$ cat src/rtl/clause_pkg.sv
// clause_pkg: shared clause geometry, clause type and receive-queue state encoding
package clause_pkg;

    localparam int CLA_LENGTH      = 3;
    localparam int VARIABLE_LENGTH = 11;
    localparam int CLAUSE_W        = CLA_LENGTH * VARIABLE_LENGTH;
    localparam int LIT_IDX_MAX     = (1 << (VARIABLE_LENGTH - 1)) - 1;
    localparam int NUM_ENGINE      = 4;

    typedef logic [CLAUSE_W-1:0] clause_t;

    typedef enum logic [1:0] {
        INIT  = 2'd0,
        RUN   = 2'd1,
        FLUSH = 2'd2
    } state_e;

endpackage

$ cat src/rtl/clause_rx_storage.sv
// clause_rx_storage: circular clause buffer with read/write pointers and occupancy count
module clause_rx_storage #(
    parameter int DEPTH = 8,
    parameter int W     = clause_pkg::CLAUSE_W
) (
    input  logic                   clock,
    input  logic                   reset,
    input  logic                   clear,
    input  logic                   push,
    input  logic                   pop,
    input  logic [W-1:0]           din,
    output logic [W-1:0]           dout,
    output logic [$clog2(DEPTH):0] count
);
    localparam int AW = $clog2(DEPTH);

    logic [W-1:0]  mem_q [DEPTH];
    logic [AW-1:0] wptr_q;
    logic [AW-1:0] rptr_q;
    logic [AW:0]   count_q;
    logic [AW:0]   count_d;

    // occupancy moves only when exactly one of push/pop happens
    always_comb begin
        count_d = (push && !pop) ? count_q + 1'b1 : (pop && !push) ? count_q - 1'b1 : count_q;
    end

    // payload array is never reset; the top gates the head with valid
    always_ff @(posedge clock) begin
        if (push) mem_q[wptr_q] <= din;
    end

    // pointers wrap naturally because DEPTH is a power of two
    always_ff @(posedge clock) begin
        if (!reset || clear) begin
            wptr_q  <= '0;
            rptr_q  <= '0;
            count_q <= '0;
        end else begin
            if (push) wptr_q <= wptr_q + 1'b1;
            if (pop) rptr_q <= rptr_q + 1'b1;
            count_q <= count_d;
        end
    end

    assign dout  = mem_q[rptr_q];
    assign count = count_q;

endmodule

$ cat src/rtl/clause_rx_queue.sv
// clause_rx_queue: per-engine clause receive queue with flush FSM, early full and sticky overflow; CLAUSE_RX_BYPASS_EN enables empty-queue bypass
module clause_rx_queue #(
    parameter int DEPTH           = 8,
    parameter int CLA_LENGTH      = clause_pkg::CLA_LENGTH,
    parameter int VARIABLE_LENGTH = clause_pkg::VARIABLE_LENGTH
) (
    input  logic                                  clock,
    input  logic                                  reset,
    input  logic                                  grant_in,
    input  logic [CLA_LENGTH*VARIABLE_LENGTH-1:0] clause_in,
    input  logic                                  flush_in,
    input  logic                                  clause_ready_in,
    output logic                                  full_out,
    output logic                                  start_out,
    output logic [CLA_LENGTH*VARIABLE_LENGTH-1:0] clause_out,
    output logic                                  clause_valid_out,
    output logic [$clog2(DEPTH):0]                count_out,
    output logic                                  overflow_err_out
);
    import clause_pkg::*;

    localparam int          W       = CLA_LENGTH * VARIABLE_LENGTH;
    localparam int          AW      = $clog2(DEPTH);
    localparam logic [AW:0] LIMIT   = (AW + 1)'(DEPTH);
    localparam logic [AW:0] EARLY_F = (AW + 1)'(DEPTH - 1);

    state_e       state_q;
    state_e       state_d;
    logic         fl_cnt_q;
    logic         fl_cnt_d;
    logic         err_q;
    logic [W-1:0] head;
    logic [AW:0]  count;
    logic         run;
    logic         live;
    logic         empty;
    logic         at_limit;
    logic         byp;
    logic         pop_st;
    logic         push;
    logic         ovf;

    assign run      = state_q == RUN;
    assign live     = run && !flush_in;
    assign empty    = count == '0;
    assign at_limit = count == LIMIT;

`ifdef CLAUSE_RX_BYPASS_EN
    assign byp = live && empty && grant_in;
`else
    assign byp = 1'b0;
`endif

    assign pop_st = live && !empty && clause_ready_in;
    assign push   = live && grant_in && (!at_limit || pop_st) && !(byp && clause_ready_in);
    assign ovf    = live && grant_in && at_limit && !pop_st;

    clause_rx_storage #(
        .DEPTH (DEPTH),
        .W     (W)
    ) u_storage (
        .clock (clock),
        .reset (reset),
        .clear (run && flush_in),
        .push  (push),
        .pop   (pop_st),
        .din   (clause_in),
        .dout  (head),
        .count (count)
    );

    // INIT always falls into RUN; FLUSH needs two quiet cycles before RUN
    always_comb begin
        state_d  = state_q == RUN ? (flush_in ? FLUSH : RUN) : state_q == FLUSH ? ((!flush_in && fl_cnt_q) ? RUN : FLUSH) : RUN;
        fl_cnt_d = state_q == FLUSH && !flush_in;
    end

    // state, flush timer and sticky overflow flag
    always_ff @(posedge clock) begin
        if (!reset) begin
            state_q  <= INIT;
            fl_cnt_q <= 1'b0;
            err_q    <= 1'b0;
        end else begin
            state_q  <= state_d;
            fl_cnt_q <= fl_cnt_d;
            if (ovf) err_q <= 1'b1;
        end
    end

    assign full_out         = !run || count >= EARLY_F;
    assign start_out        = run;
    assign clause_valid_out = run && (!empty || byp);
    assign clause_out       = (run && !empty) ? head : byp ? clause_in : '0;
    assign count_out        = count;
    assign overflow_err_out = err_q;

endmodule

$ cat config.mk
export PLATFORM = asap7
export DESIGN_NAME = clause_rx_queue
export DESIGN_NICKNAME = d
export VERILOG_FILES = /design/src/rtl/clause_pkg.sv /design/src/rtl/clause_rx_storage.sv /design/src/rtl/clause_rx_queue.sv
export SDC_FILE = /design/constraint.sdc
export NUM_CORES = 1
export LEC_CHECK = 0
export ABC_AREA = 1
export ABC_CLOCK_PERIOD_IN_PS = 310
export BUFFER_PORTS_ARGS = -buffer_cell BUFx2_ASAP7_75t_R
export CAP_MARGIN = 5
export CORE_ASPECT_RATIO = 0.7
export CORE_MARGIN = 3
export CORE_UTILIZATION = 45
export CORNER = BC
export CTS_BUF_LIST = BUFx16f_ASAP7_75t_R
export DETAILED_ROUTE_END_ITERATION = 10
export GPL_TIMING_DRIVEN = 0
export SKIP_LAST_GASP = 1
export SYNTH_ARGS = -nofsm -noshare
export SYNTH_HDL_FRONTEND = slang
export SYNTH_SLANG_ARGS = --single-unit
$ cat constraint.sdc
# times in ps, capacitances in fF
create_clock -name clock -period 310 [get_ports clock]
set_input_delay 31 -clock clock [delete_from_list [all_inputs] [get_ports clock]]
set_output_delay 31 -clock clock [all_outputs]
set_load 2 [all_outputs]
# Yosys cells after proc, flatten, opt, wreduce, memory -nomap -nowiden

Memories as Yosys holds them, arrays and structs flattened. A register that Yosys moved wholly into a read port is not among the register bits.
Cells that the tools add are included.

Bits in registers: 14
Logic and storage cells: 51
Output and inout port bits: 41
Input port bits: 38
Memories: 1
RAM bits: 264

Multiplexer cells: 11
$lt $le $gt $ge: 1
$add $sub $neg: 4
Reductions and logical operators: 25
Equality and inequality tests: 3

Memories:

| memory          | depth | width | rd ports | clocked after memory_dff | wr ports | RTL line                | RTL |
|---|---|---|---|---|---|---|---|
| u_storage.mem_q | 8     | 33    | 1        | 1                        | 1        | clause_rx_storage.sv:17 | `logic [W-1:0] mem_q [DEPTH];` |

Operator list:

| kind                                                                   | number |
|---|---|
| 33-bit two-way mux                                                     | 1 |
| 1-bit logical AND                                                      | 13 |
| 2-bit two-way mux                                                      | 4 |
| 4-bit two-way mux                                                      | 2 |
| 1-bit logical NOT                                                      | 7 |
| 3-bit by 1-bit adder with 3-bit output (second input constant)         | 2 |
| 3-bit two-way mux                                                      | 2 |
| 4-bit by 1-bit adder with 4-bit output (second input constant)         | 1 |
| 4-bit equality test (second input constant)                            | 1 |
| 4-bit by 3-bit >= comparator with 1-bit output (second input constant) | 1 |
| 4-bit logical NOT                                                      | 1 |
| 4-bit by 1-bit subtractor with 4-bit output (second input constant)    | 1 |
| 1-bit logical OR                                                       | 3 |
| 2-bit by 1-bit equality test with 1-bit output (second input constant) | 1 |
| 2-bit equality test (second input constant)                            | 1 |
| 1-bit two-way mux                                                      | 2 |
| 2-bit nonzero test                                                     | 1 |

# Longest topological paths before layout

Gate-level depths: netlist of run 1.

Depth after elaboration: 10
Depth in mapped cells: 12
Mapped depth without buffers: 12

# Hierarchy

From an unflattened synthesis of run 1, not the netlist that was laid out.

Cells, all modules: 1422
Area total of the unflattened synthesis: 197.603 um2

Modules (own cells, without submodules):

| module            | instances | sequential area each (um2) | cells each | area each (um2) |
|---|---|---|---|---|
| clause_rx_storage | 1         | 80.773                     | 1352       | 189.176 |
| clause_rx_queue   | 1         | 1.166                      | 70         | 8.427 |

# Worst setup path before layout of run 1

OpenSTA, ideal clock, no wires.

Kind: reg-to-reg
Start: register u_storage.count_q[0] (netlist: u_storage.count[0])
End: register u_storage.count_q[2] (netlist: u_storage.count[2])
Cell stages (with the launch flop): 13
Period minus slack after synthesis: 258.2 ps
Arrival: 247.2 ps
Buffers on the path: 0
Setup time: 10.9 ps
Data required time: 299.1 ps
Setup slack: 51.8 ps
Cells stage by stage: DFFHQNx1 NAND2x1 NOR2x1 NOR3x1 INVx1 NAND2x1 INVx1 FAx1 INVx1 AOI21x1 OAI21x1 NAND2x1 NOR2x1

Cells in the longest elaborated chain, start to end: 9
Elaborated cells between the ends (all ways): 17
Classes of those cells: 2 x add/sub; 1 x eq/ne; 2 x mux; 12 x reduce/logical

Ends and longest elaborated chain:

| element                        | RTL line                | RTL |
|---|---|---|
| from (decl)                    | clause_rx_storage.sv:20 | `logic [AW:0] count_q;` |
| from (signal assigned)         | clause_rx_storage.sv:42 | `count_q <= count_d;` |
| 4-bit logical NOT              | clause_rx_queue.sv:45   | `assign empty = count == '0;` |
| 1-bit logical NOT              | clause_rx_queue.sv:54   | `assign pop_st = live && !empty && clause_ready_in;` |
| 1-bit logical AND (2 in a row) | clause_rx_queue.sv:54   |  |
| 1-bit logical OR               | clause_rx_queue.sv:55   | `assign push = live && grant_in && (!at_limit \|\| pop_st) && !(byp && clause_ready_in);` |
| 1-bit logical AND              | clause_rx_queue.sv:55   |  |
| 1-bit logical NOT              | clause_rx_storage.sv:25 | `count_d = (push && !pop) ? count_q + 1'b1 : (pop && !push) ? count_q - 1'b1 : count_q;` |
| 1-bit logical AND              | clause_rx_storage.sv:25 |  |
| 2-bit nonzero test (no line)   | n/a                     |  |

Parallel ways exist; a longest one is shown, timed or not. The select of a mux whose other input is x is not followed.
A chain may end at the register's enable or synchronous reset.

==> results of run 1 <==
[worst min path at each step]
stage	startpoint	end	slack (ps)	depth (start not counted)
2_1_floorplan	reset	overflow_err_out	31	1
3_3_place_gp	u_storage.mem_q[7][21]	u_storage.mem_q[7][21]	42	2
3_5_place_dp	u_storage.mem_q[3][16]	u_storage.mem_q[3][16]	43	2
4_1_cts	flush_in	state_q[1]	3	4
5_1_grt	flush_in	state_q[1]	3	4
6_report	flush_in	state_q[1]	4	4
[metrics by stage]
stage / hold WS [ps] / setup TNS [ps]
5_1_grt: 3.424 / -0.1477
3_3_place_gp: 42.46 / 0
2_1_floorplan: 31.23 / 0
6_report: 4.391 / 0
4_1_cts: 3.427 / -0.001860
3_5_place_dp: 42.70 / 0
[registers in the layout (all words and copies together) (netlist names), named ones only]
| signal | count |
|---|---|
| fl_cnt_q | 1 |
| overflow_err_out | 1 |
| state_q | 2 |
| u_storage.count | 4 |
| u_storage.mem_q | 264 |
| u_storage.rptr_q | 3 |
| u_storage.wptr_q | 3 |
[layer usage]
metal / global-route usage / routed length, um / up-vias
M2: 0.2126 / 2235 / 8028
M1: - / - / 5322
M6: 0 / 0 / 0
M5: 0.01496 / 159 / 0
M7: 0 / 0 / -
M3: 0.1514 / 2215 / 887
M4: 0.02319 / 566 / 113
[cells in the final DEF, fill, tap and decap left out]
master	count
INVx2	6
NAND2x1	73
DFFHQNx2	3
INVx1	58
AO21x1	531
AO22x1	1
BUFx6f	17
INVx3	2
AND2x2	9
BUFx16f	19
NOR2x1	12
NOR2x2	1
AND3x1	5
INVx13	1
BUFx4f	3
DFFHQNx1	278
NOR3x1	3
OAI21x1	268
AOI21x1	8
OA21x2	69
FAx1	1
BUFx2	164
NAND3x1	3
OR4x1	1
AND5x1	1
XOR2x2	1
NAND2x2	9
NAND3x2	1
BUFx3	34
[timing repair]
item | 4_1_cts | 5_1_grt
hold buffers | 2 | 0
gates cloned | 0 | 0
setup endpoints to repair | 33 | 33
endpoints found under the hold margin | 4 | 0
gates resized for setup | 7 | 9
setup buffers | 0 | 4
[critical path, delay by kind of cell (launching register included)]
kind | cells | cell delay (ps)
flops | 1 | 36
compound gates | 3 | 55
buf+inv | 5 | 99
simple gates | 1 | 8
[final cells by class]
cell class	instances	area (um^2)
tap	126	3.674
clock buffer	19	6.094
fill	2190	210.2
sequential	281	81.98
multi-input combinational	997	97.77
buffer	134	11.58
timing repair buffer	84	6.182
inverter	58	2.581
clock inverter	9	0.6707
[logic make-up (layout without fill, tap and decap cells)]
kind of cell,Yosys count,count (layout)
simple gates,118,118
compound gates,877,877
xor+xnor,1,1
flops,281,281
buf+inv,192,304
fa+ha+maj,1,1
[power by group]
| group | total (W) | leakage (nW) | internal [W] | switching [W] |
|---|---|---|---|---|
| clock network | 0.00110 | 6.65 | 0.000574 | 0.000521 |
| logic | 0.000515 | 102 | 0.000255 | 0.000259 |
| registers | 0.00159 | 37.1 | 0.00154 | 0.0000567 |
==> load_flow_metrics.sql, run 1 <==
INSERT INTO impl_metrics (metric_group, metric, value, unit) VALUES
('run_status', 'outcome', 'finished clean', ''),
('hold_path', 'timing.hold.worst.class', 'input port to flip-flop', ''),
('logic_synthesis', 'yosysSeqAreaShare', '0.4232', ''),
('die', 'top_level_ports', '79', ''),
('worst_setup_path', 'worstSetupEndpointType', 'output pin', ''),
('cells_and_area', 'drive_above_1_share', '0.2143', ''),
('placed_design', 'gp_congestion', '0.5720', ''),
('worst_setup_path', 'endpoint', 'clause_out[6]', ''),
('grt', 'grt_max_degree', '26', ''),
('logic_synthesis', 'synth_async_sr_flop_share', '0', ''),
('worst_setup_path', 'cpMaxStageDelayCell', 'DFFHQNx1', ''),
('sta', 'fin_skew', '8.738', 'ps'),
('detailed_routing', 'ant_nets', '0', ''),
('logic_synthesis', 'post_synth_main_area_contributors', 'DFFHQNx1 42%, AO21x1 24%, OAI21x1 16%', ''),
('placed_design', 'dp.cells', '1674', ''),
('worst_setup_path', 'cp_max_fo', '10', ''),
('detailed_routing', 'detail_route.first_pass.iterations', '4', ''),
('logic_synthesis', 'post_synth_xor_area_fraction', '0.0008283', ''),
('power', 'total_leakage_power', '145.6', 'nW'),
('worst_setup_path', 'crit_chain', 'BUFx2 > INVx2 > BUFx3 > BUFx3 > AO21x1 > AO21x1 > NAND2x1 > OA21x2 > BUFx2', ''),
('sta', 'timing.final.crit_period', '301.5', 'ps'),
('cts', 'numClockSinks', '281', ''),
('sta', 'worst_slew_pin_slew', '90.71', 'ps'),
('sta', 'setup_ws_final', '8.506', 'ps'),
('detailed_routing', 'drtIter0Drc', '308', ''),
('cells_and_area', 'final_area', '210.5', 'um^2'),
('sta', 'final-setup-viol-count', '0', ''),
('power', 'power', '0.003204', 'W'),
('detailed_routing', 'drc', '0', ''),
('worst_setup_path', 'rr_endpoint', 'u_storage.mem_q[4][4]', ''),
('job', 'cap_violations', '0', ''),
('cells_and_area', 'antenna-diode-count', '0', ''),
('logic_synthesis', 'synth_area_leader_cell', 'DFFHQNx1', ''),
('worst_setup_path', 'worstRegToRegCells', '9', ''),
('worst_setup_path', 'critical_path_required', '279', 'ps'),
('worst_setup_path', 'arrival', '270', 'ps'),
('grt', 'grt_first_pass_wirelength', '7471', 'um'),
('worst_setup_path', 'timing.reg2reg.setup_slack', '48', 'ps'),
('worst_setup_path', 'crit_type', 'flip-flop to output pin', ''),
('cells_and_area', 'num-nets-final', '1611', ''),
('sta', 'timing.fmax', '3317', 'MHz'),
('cts', 'cts-buffers-inserted', '16', ''),
('detailed_routing', 'detail_route.vias_per_cell', '8.402', ''),
('logic_synthesis', 'ys_ff_latch', '281', ''),
('grt', 'overflow_left_after_global_routing', '0', ''),
('cts', 'cts_root_buffer', 'BUFx16f', ''),
('logic_synthesis', 'post_synth_and_or_nand_nor_area_fraction', '0.05956', ''),
('sta', 'slew_viols_final', '0', ''),
('die', 'placeableCoreArea', '420.7', 'um^2'),
('die', 'initial_utilization', '0.4603', ''),
('die', 'floorplan.die.width', '30.79', 'um'),
('cts', 'clock_tree_from_tritoncts', 'done', ''),
('sta', 'maxSlewHeadroom', '0.7165', ''),
('power', 'pwr_density_cell', '15220', 'nW/um^2'),
('cells_and_area', 'syn2layout_area_growth', '8.727', '%'),
('placed_design', 'port_buffers', '78', ''),
('worst_setup_path', 'critical_path.startpoint_type', 'flip-flop', ''),
('cells_and_area', 'fin_cells', '1708', ''),
('logic_synthesis', 'synth-adder-area-share', '0.001054', ''),
('sta', 'final_critical_path_share_of_the_clock_period', '0.9726', ''),
('cts', 'clock_path_buffers', '3', ''),
('detailed_routing', 'post_drt_wl_per_cell', '3.031', 'um'),
('cts', 'ctsHtreeMaxLevel', '1', ''),
('logic_synthesis', 'ys_types', '25', ''),
('placed_design', 'placedInstanceArea', '203.0', 'um^2'),
('cells_and_area', 'utilization_of_the_core_after_routing', '0.5005', ''),
('cts', 'clkTransAtPathRegs', '21', 'ps'),
('detailed_routing', 'routed-via-count', '14350', ''),
('logic_synthesis', 'prevailing_post_synth_register_cell', 'DFFHQNx1', ''),
('grt', 'track_usage', '0.08285', ''),
('placed_design', 'detailed_place_hpwl', '3726', 'um');
Note: power is estimated with default switching activity, not from simulation.
==> run 2, diff against run 1 <==
Settings changed: CAP_MARGIN 5 to 20, MAX_ROUTING_LAYER from default to M5, PLACE_DENSITY from default to 0.63.
==> load_flow_metrics.sql, run 2 (synthesized netlist as in run 1, its figures left out) <==
INSERT INTO impl_metrics (metric_group, metric, value, unit) VALUES
('worst_setup_path', 'crit_type', 'flip-flop to output pin', ''),
('sta', 'grt_setup_unrepaired', 'false', ''),
('cells_and_area', 'mostFrequentLayoutCell', 'AO21x1', ''),
('detailed_routing', 'detail_route.first_pass.iterations', '4', ''),
('detailed_routing', 'drtIter0Drc', '293', ''),
('placed_design', 'gp_congestion', '0.6418', ''),
('worst_setup_path', 'rr_endpoint', 'u_storage.mem_q[4][0]', ''),
('grt', 'grt_first_pass_wirelength', '7467', 'um'),
('cts', 'clock_path_buffers', '3', ''),
('detailed_routing', 'routed-via-count', '14200', ''),
('worst_setup_path', 'cp_max_fo', '10', ''),
('worst_setup_path', 'crit_chain', 'BUFx2 > BUFx2 > BUFx2 > AO21x1 > NAND2x1 > OA21x2 > OA21x2 > BUFx2', ''),
('placed_design', 'port_buffers', '78', ''),
('cells_and_area', 'utilization_of_the_core_after_routing', '0.4999', ''),
('cells_and_area', 'largest_register_ffs', '264', ''),
('die', 'placeableCoreArea', '420.7', 'um^2'),
('cells_and_area', 'num-fill-cells', '2202', ''),
('sta', 'maxSlewHeadroom', '0.7309', ''),
('die', 'floorplan.die.width', '30.79', 'um'),
('hold_path', 'min_delay_worst_endpoint', 'u_storage.mem_q[4][7]', ''),
('power', 'power', '0.003160', 'W'),
('worst_setup_path', 'worstRegToRegCells', '9', ''),
('sta', 'fin_skew', '7.220', 'ps'),
('grt', 'grt_max_degree', '25', ''),
('cts', 'clock_tree_from_tritoncts', 'done', ''),
('hold_path', 'critical_hold_path_startpoint', 'clause_in[7]', ''),
('sta', 'totalNegativeSetupSlack', '0', 'ps'),
('die', 'die_height', '23.36', 'um'),
('detailed_routing', 'ant_nets', '0', ''),
('worst_setup_path', 'timing.rr.start', 'state_q[1]', ''),
('cells_and_area', 'mostFrequentLayoutCells', '531 x AO21x1, 278 x DFFHQNx1, 268 x OAI21x1', ''),
('sta', 'timing.fmax', '3345', 'MHz'),
('run_status', 'outcome', 'finished clean', ''),
('placed_design', 'place_ws', '34.73', 'ps'),
('cts', 'cts_root_buffer', 'BUFx16f', ''),
('detailed_routing', 'route.final.wire_length', '5102', 'um'),
('sta', 'final_critical_path_share_of_the_clock_period', '0.9643', ''),
('cells_and_area', 'num-nets-final', '1612', ''),
('worst_setup_path', 'worstSetupEndpointType', 'output pin', ''),
('grt', 'overflow_left_after_global_routing', '0', ''),
('die', 'initial_utilization', '0.4603', ''),
('cells_and_area', 'largest_register', 'u_storage.mem_q', ''),
('die', 'core.rowCount', '63', ''),
('worst_setup_path', 'slowest_delay', '35', 'ps'),
('power', 'peakVddDrop', '5614', 'uV'),
('die', 'top_level_ports', '79', ''),
('cts', 'cts-buffers-inserted', '16', ''),
('detailed_routing', 'detail_route.vias_per_cell', '8.323', ''),
('grt', 'vias_in_the_first_global_route', '12290', ''),
('cts', 'ctsHtreeMaxLevel', '1', ''),
('placed_design', 'detailed_place_hpwl', '3678', 'um'),
('sta', 'worst_slew_pin_slew', '86.12', 'ps'),
('grt', 'track_usage', '0.1069', ''),
('cells_and_area', 'final_area', '210.3', 'um^2'),
('cells_and_area', 'drive_above_1_share', '0.2127', ''),
('worst_setup_path', 'arrival', '268', 'ps'),
('worst_setup_path', 'critical_path_required', '279', 'ps'),
('worst_setup_path', 'cpMaxStageDelayCell', 'DFFHQNx1', ''),
('hold_path', 'timing.hold.worst.class', 'input port to flip-flop', ''),
('detailed_routing', 'post_drt_wl_per_cell', '2.991', 'um'),
('sta', 'timing.final.crit_period', '298.9', 'ps'),
('job', 'cap_violations', '0', ''),
('sta', 'setup_ws_final', '11.07', 'ps'),
('power', 'pwr_density_cell', '15030', 'nW/um^2'),
('placed_design', 'placedInstanceArea', '203.0', 'um^2'),
('worst_setup_path', 'critical_path.startpoint_type', 'flip-flop', ''),
('sta', 'final-hold-violation-count', '0', ''),
('detailed_routing', 'drc', '0', ''),
('worst_setup_path', 'crit_path_frequent_cell', 'BUFx2', ''),
('cts', 'numClockSinks', '281', ''),
('cts', 'clk-insertion-delay-late', '57', 'ps'),
('power', 'total_leakage_power', '145.1', 'nW'),
('worst_setup_path', 'timing.reg2reg.setup_slack', '54', 'ps'),
('hold_path', 'min_delay_path_depth', '3', ''),
('die', 'die_area', '719.2', 'um^2'),
('sta', 'slew_viols_final', '0', ''),
('cts', 'clkTransAtPathRegs', '15', 'ps'),
('cells_and_area', 'antenna-diode-count', '0', ''),
('sta', 'final-setup-viol-count', '0', ''),
('cells_and_area', 'syn2layout_area_growth', '8.599', '%');
==> run 2: area by class of cell <==
class                   count  area, um^2  share of cell area
clock inverters             7      0.6998            0.003328
multi-input cells         997       97.77              0.4650
plain buffers             134       11.55             0.05491
flip-flops and latches    281       81.98              0.3899
inverters                  58       2.581             0.01227
repair buffers             85       6.255             0.02974
clock buffers              18       5.774             0.02746
well taps                 126       3.674             0.01747
==> run 2: worst max path at each step <==
stage | cells past startpoint | startpoint | slack [ps] | end
finish | 8 | flip-flop | 11 | clause_out[1]
global route | 9 | flip-flop | 0.9 | clause_out[25]
CTS | 9 | flip-flop | 2 | clause_out[1]
detailed placement | 12 | u_storage.count[0] | 35 | u_storage.count[2]
global placement | 12 | u_storage.count[0] | 35 | u_storage.count[2]
floorplan | 12 | u_storage.count[0] | 52 | u_storage.count[2]
==> run 2: worst max-delay path: cells and delay by family (launching register included) <==
family	cells	cell delay [ps]
AND/OR/NAND/NOR	1	9
AO/OA/AOI/OAI	3	57
buffers and inverters	4	100
flip-flops	1	35
==> run 2: timing repair <==
| item | CTS | global route |
|---|---|---|
| hold endpoints to repair | 4 | 0 |
| setup buffers | 0 | 4 |
| hold buffers | 3 | 0 |
| setup endpoints to repair | 33 | 30 |
| gates resized for setup | 8 | 6 |
==> run 2: stage by stage <==
stage               std cells  hold slack, ps
CTS                      1702           5.079
detailed placement       1674           42.58
global route             1706           5.486
finish                   1706           8.539
floorplan                1470           31.23
global placement         1674           42.29
==> run 2: layer usage <==
| layer | GRT usage | vias to the layer above | wire length [um] |
|---|---|---|---|
| M6 | - | 0 | 0 |
| M3 | 0.1539 | 859 | 2249 |
| M7 | - | - | 0 |
| M5 | 0.01001 | 0 | 100 |
| M1 | - | 5321 | - |
| M4 | 0.02461 | 87 | 538 |
| M2 | 0.2096 | 7932 | 2213 |
==> run 2: power breakdown <==
group	internal [W]	leakage, nW	switching (W)
combinational	0.000255	102	0.000262
sequential	0.00154	37.1	0.0000560
clock	0.000542	6.24	0.000506
==> run 3, diff against run 2 <==
Settings changed: ABC_AREA 1 to 0.
==> load_flow_metrics.sql, run 3 <==
INSERT INTO impl_metrics (metric_group, metric, value, unit) VALUES
('logic_synthesis', 'post_synth_instance_area', '198.6', 'um^2'),
('grt', 'grt_max_degree', '27', ''),
('detailed_routing', 'detail_route.first_pass.iterations', '4', ''),
('cells_and_area', 'num-nets-final', '1738', ''),
('logic_synthesis', 'post_synth.cell_area_avg', '0.1268', 'um^2'),
('worst_setup_path', 'slowest_delay', '53', 'ps'),
('sta', 'grt_setup_unrepaired', 'false', ''),
('worst_setup_path', 'crit_path_frequent_cell', 'BUFx2', ''),
('worst_setup_path', 'cpMaxStageDelayCell', 'DFFHQNx2', ''),
('cells_and_area', 'largest_register_ffs', '264', ''),
('logic_synthesis', 'yosysSeqAreaShare', '0.4127', ''),
('detailed_routing', 'drtIter0Drc', '309', ''),
('placed_design', 'port_buffers', '78', ''),
('logic_synthesis', 'synth_async_sr_flop_share', '0', ''),
('sta', 'finalHoldWorstSlack', '6.486', 'ps'),
('worst_setup_path', 'cp_max_fo', '10', ''),
('cts', 'clock_path_buffers', '3', ''),
('cts', 'ctsHtreeMaxLevel', '1', ''),
('sta', 'fin_skew', '7.269', 'ps'),
('cts', 'clock_tree_from_tritoncts', 'done', ''),
('detailed_routing', 'ant_nets', '0', ''),
('logic_synthesis', 'ys_ff_latch', '281', ''),
('grt', 'track_usage', '0.1092', ''),
('sta', 'timing.fmax', '3289', 'MHz'),
('power', 'peakVddDrop', '4769', 'uV'),
('die', 'core.rowCount', '64', ''),
('sta', 'worst_slew_pin_slew', '57.98', 'ps'),
('logic_synthesis', 'post-synth-top-area-fraction', '0.4127', ''),
('die', 'top_level_ports', '79', ''),
('sta', 'timing.final.crit_period', '304.0', 'ps'),
('power', 'power_frac_comb', '0.137', ''),
('logic_synthesis', 'synth_area_leader_cell', 'DFFHQNx1', ''),
('power', 'net_sw_power', '0.0007531', 'W'),
('sta', 'final_critical_path_share_of_the_clock_period', '0.9808', ''),
('cells_and_area', 'antenna-diode-count', '0', ''),
('grt', 'grt_first_pass_wirelength', '7761', 'um'),
('detailed_routing', 'drc', '0', ''),
('sta', 'totalNegativeSetupSlack', '0', 'ps'),
('die', 'placeableCoreArea', '433.0', 'um^2'),
('logic_synthesis', 'ys_types', '33', ''),
('cells_and_area', 'mostFrequentLayoutCell', 'DFFHQNx1', ''),
('sta', 'final-hold-violation-count', '0', ''),
('detailed_routing', 'detail_route.vias_per_cell', '8.167', ''),
('worst_setup_path', 'timing.rr.start', 'u_storage.count[0]', ''),
('sta', 'slew_viols_final', '0', ''),
('worst_setup_path', 'critical_path_required', '279', 'ps'),
('cts', 'cts_root_buffer', 'BUFx16f', ''),
('placed_design', 'gp_congestion', '0.6325', ''),
('logic_synthesis', 'prevailing_post_synth_register_cell', 'DFFHQNx1', ''),
('sta', 'final-setup-viol-count', '0', ''),
('cts', 'clk-insertion-delay-late', '59', 'ps'),
('power', 'total_leakage_power', '159.8', 'nW'),
('hold_path', 'critical_hold_path_startpoint', 'reset', ''),
('power', 'power.share.sequential', '0.512', ''),
('logic_synthesis', 'post_synth_main_area_contributors', 'DFFHQNx1 41%, AO21x2 11%, AND3x1 8.9%', ''),
('worst_setup_path', 'critical_path.startpoint_type', 'flip-flop', ''),
('worst_setup_path', 'worstSetupEndpointType', 'output pin', ''),
('cells_and_area', 'syn2layout_area_growth', '9.554', '%'),
('cells_and_area', 'largest_register', 'u_storage.mem_q', ''),
('die', 'initial_utilization', '0.4586', ''),
('die', 'floorplan.die.width', '31.11', 'um'),
('worst_setup_path', 'crit_type', 'flip-flop to output pin', ''),
('power', 'p_int', '0.002306', 'W'),
('cells_and_area', 'drive_above_1_share', '0.3926', ''),
('detailed_routing', 'routed-via-count', '15000', ''),
('cts', 'numClockSinks', '281', ''),
('sta', 'maxSlewHeadroom', '0.8188', ''),
('cts', 'clkTransAtPathRegs', '17', 'ps'),
('power', 'pwr_density_cell', '14060', 'nW/um^2'),
('logic_synthesis', 'netlist_top_cells_count', '281 x DFFHQNx1, 219 x AO21x2, 202 x AND3x1', ''),
('logic_synthesis', 'yosysWarnings', '1', ''),
('detailed_routing', 'post_drt_wl_per_cell', '2.915', 'um'),
('logic_synthesis', 'most_common_cell_in_the_netlist', 'DFFHQNx1', ''),
('die', 'die_area', '733.3', 'um^2'),
('cells_and_area', 'mostFrequentLayoutCells', '280 x DFFHQNx1, 219 x AO21x2, 202 x AND3x1', ''),
('hold_path', 'timing.hold.worst.class', 'input port to flip-flop', ''),
('grt', 'overflow_left_after_global_routing', '0', ''),
('logic_synthesis', 'syn_inst', '1566', ''),
('job', 'cap_violations', '0', ''),
('logic_synthesis', 'synthesis.nets', '1605', ''),
('grt', 'vias_in_the_first_global_route', '12810', ''),
('power', 'proportion_of_total_power_due_to_net_switching', '0.2462', ''),
('detailed_routing', 'route.final.wire_length', '5355', 'um'),
('die', 'die_height', '23.57', 'um'),
('cts', 'cts-buffers-inserted', '16', ''),
('run_status', 'outcome', 'finished clean', ''),
('placed_design', 'detailed_place_hpwl', '3755', 'um'),
('power', 'share_clk_of_total_power', '0.350', ''),
('worst_setup_path', 'crit_chain', 'INVx1 > BUFx2 > BUFx2 > OA211x2 > OR3x1 > AND3x1 > BUFx2', ''),
('worst_setup_path', 'arrival', '273', 'ps');
==> run 3: changes by cell type in the layout (fill, tap and decap cells not counted), sizes merged, moves of 33 or more <==
cell,previous run,this run
OAI21,268,2
AO21,531,268
AND3,5,202
OA211,0,138
INV,64,193
AOI21,8,102
OR3,0,70
OA21,69,4
NAND2,82,140
BUF,237,270
==> run 3: kinds of logic (layout without fill, tap and decap cells) <==
logic type	count (synthesis)	count (layout)	synth area share
AO/OA/AOI/OAI	516	516	0.2804
XOR/XNOR	3	3	0.002423
adder cells (fa/ha/maj)	1	1	0.001028
buffers and inverters	321	464	0.1033
flip-flops	281	281	0.4127
AND/OR/NAND/NOR	444	444	0.2002
==> run 3: final timing paths <==
kind                                         endpoint  slack [ps]  cells past startpoint
worst min-delay path                       state_q[0]           6                      4
worst min register to register  u_storage.mem_q[3][0]          45                      2
worst max register to register     u_storage.count[2]          50                      8
worst max-delay path                   clause_out[32]           6                      7
==> run 3: area by class of cell <==
cell class                 count  area, um^2
buffer                       137       12.52
clock buffer                  18       5.774
clock inverter                10      0.9769
fill                        2230       215.4
inverter                     184       8.077
multi-input combinational    964       96.10
sequential                   281       81.95
tap                          128       3.732
timing repair buffer         115       8.384
==> run 3: metal layers <==
| metal | global-route usage | share of wire | routed length (um) |
|---|---|---|---|
| M2 | 0.2169 | 0.43 | 2304 |
| M6 | - | 0 | 0 |
| M7 | - | 0 | 0 |
| M3 | 0.1559 | 0.44 | 2332 |
| M5 | 0.01127 | 0.022 | 116 |
| M4 | 0.02369 | 0.11 | 602 |
==> run 3: worst max-delay path, delay by kind of cell, from the launching register on <==
kind / cells / cell delay, ps
buf+inv: 4 / 86
simple gates: 2 / 37
flops: 1 / 53
compound gates: 1 / 31
==> run 3: power groups by stage <==
stage / Sequential, W / Combinational [W] / Clock, W
finish: 0.00157 / 0.000420 / 0.00107
CTS: 0.00157 / 0.000420 / 0.00108
global route: 0.00157 / 0.000438 / 0.00111
floorplan: 0.00161 / 0.000338 / 0
global placement: 0.00162 / 0.000406 / 0
detailed placement: 0.00162 / 0.000407 / 0
==> run 3: timing repair <==
item	CTS	global route
setup buffers	0	0
hold buffers	37	0
cloned	0	0
pin swaps	0	0
resized for setup	1	5
endpoints found under the hold margin	103	0
setup endpoints to repair	8	30
==> run 3: stage by stage <==
step	utilization	std cells	worst slack, ps	instance area [um^2]	power (W)
floorplan	-	1566	58.12	198.6	0.001949
global route	0.5024	1837	0.07863	217.5	0.003122
finish	0.5024	1837	5.960	217.5	0.003059
detailed placement	0.4803	1772	47.64	208.0	0.002023
global placement	0.4803	1772	47.12	208.0	0.002021
CTS	0.5022	1837	0.08321	217.4	0.003065
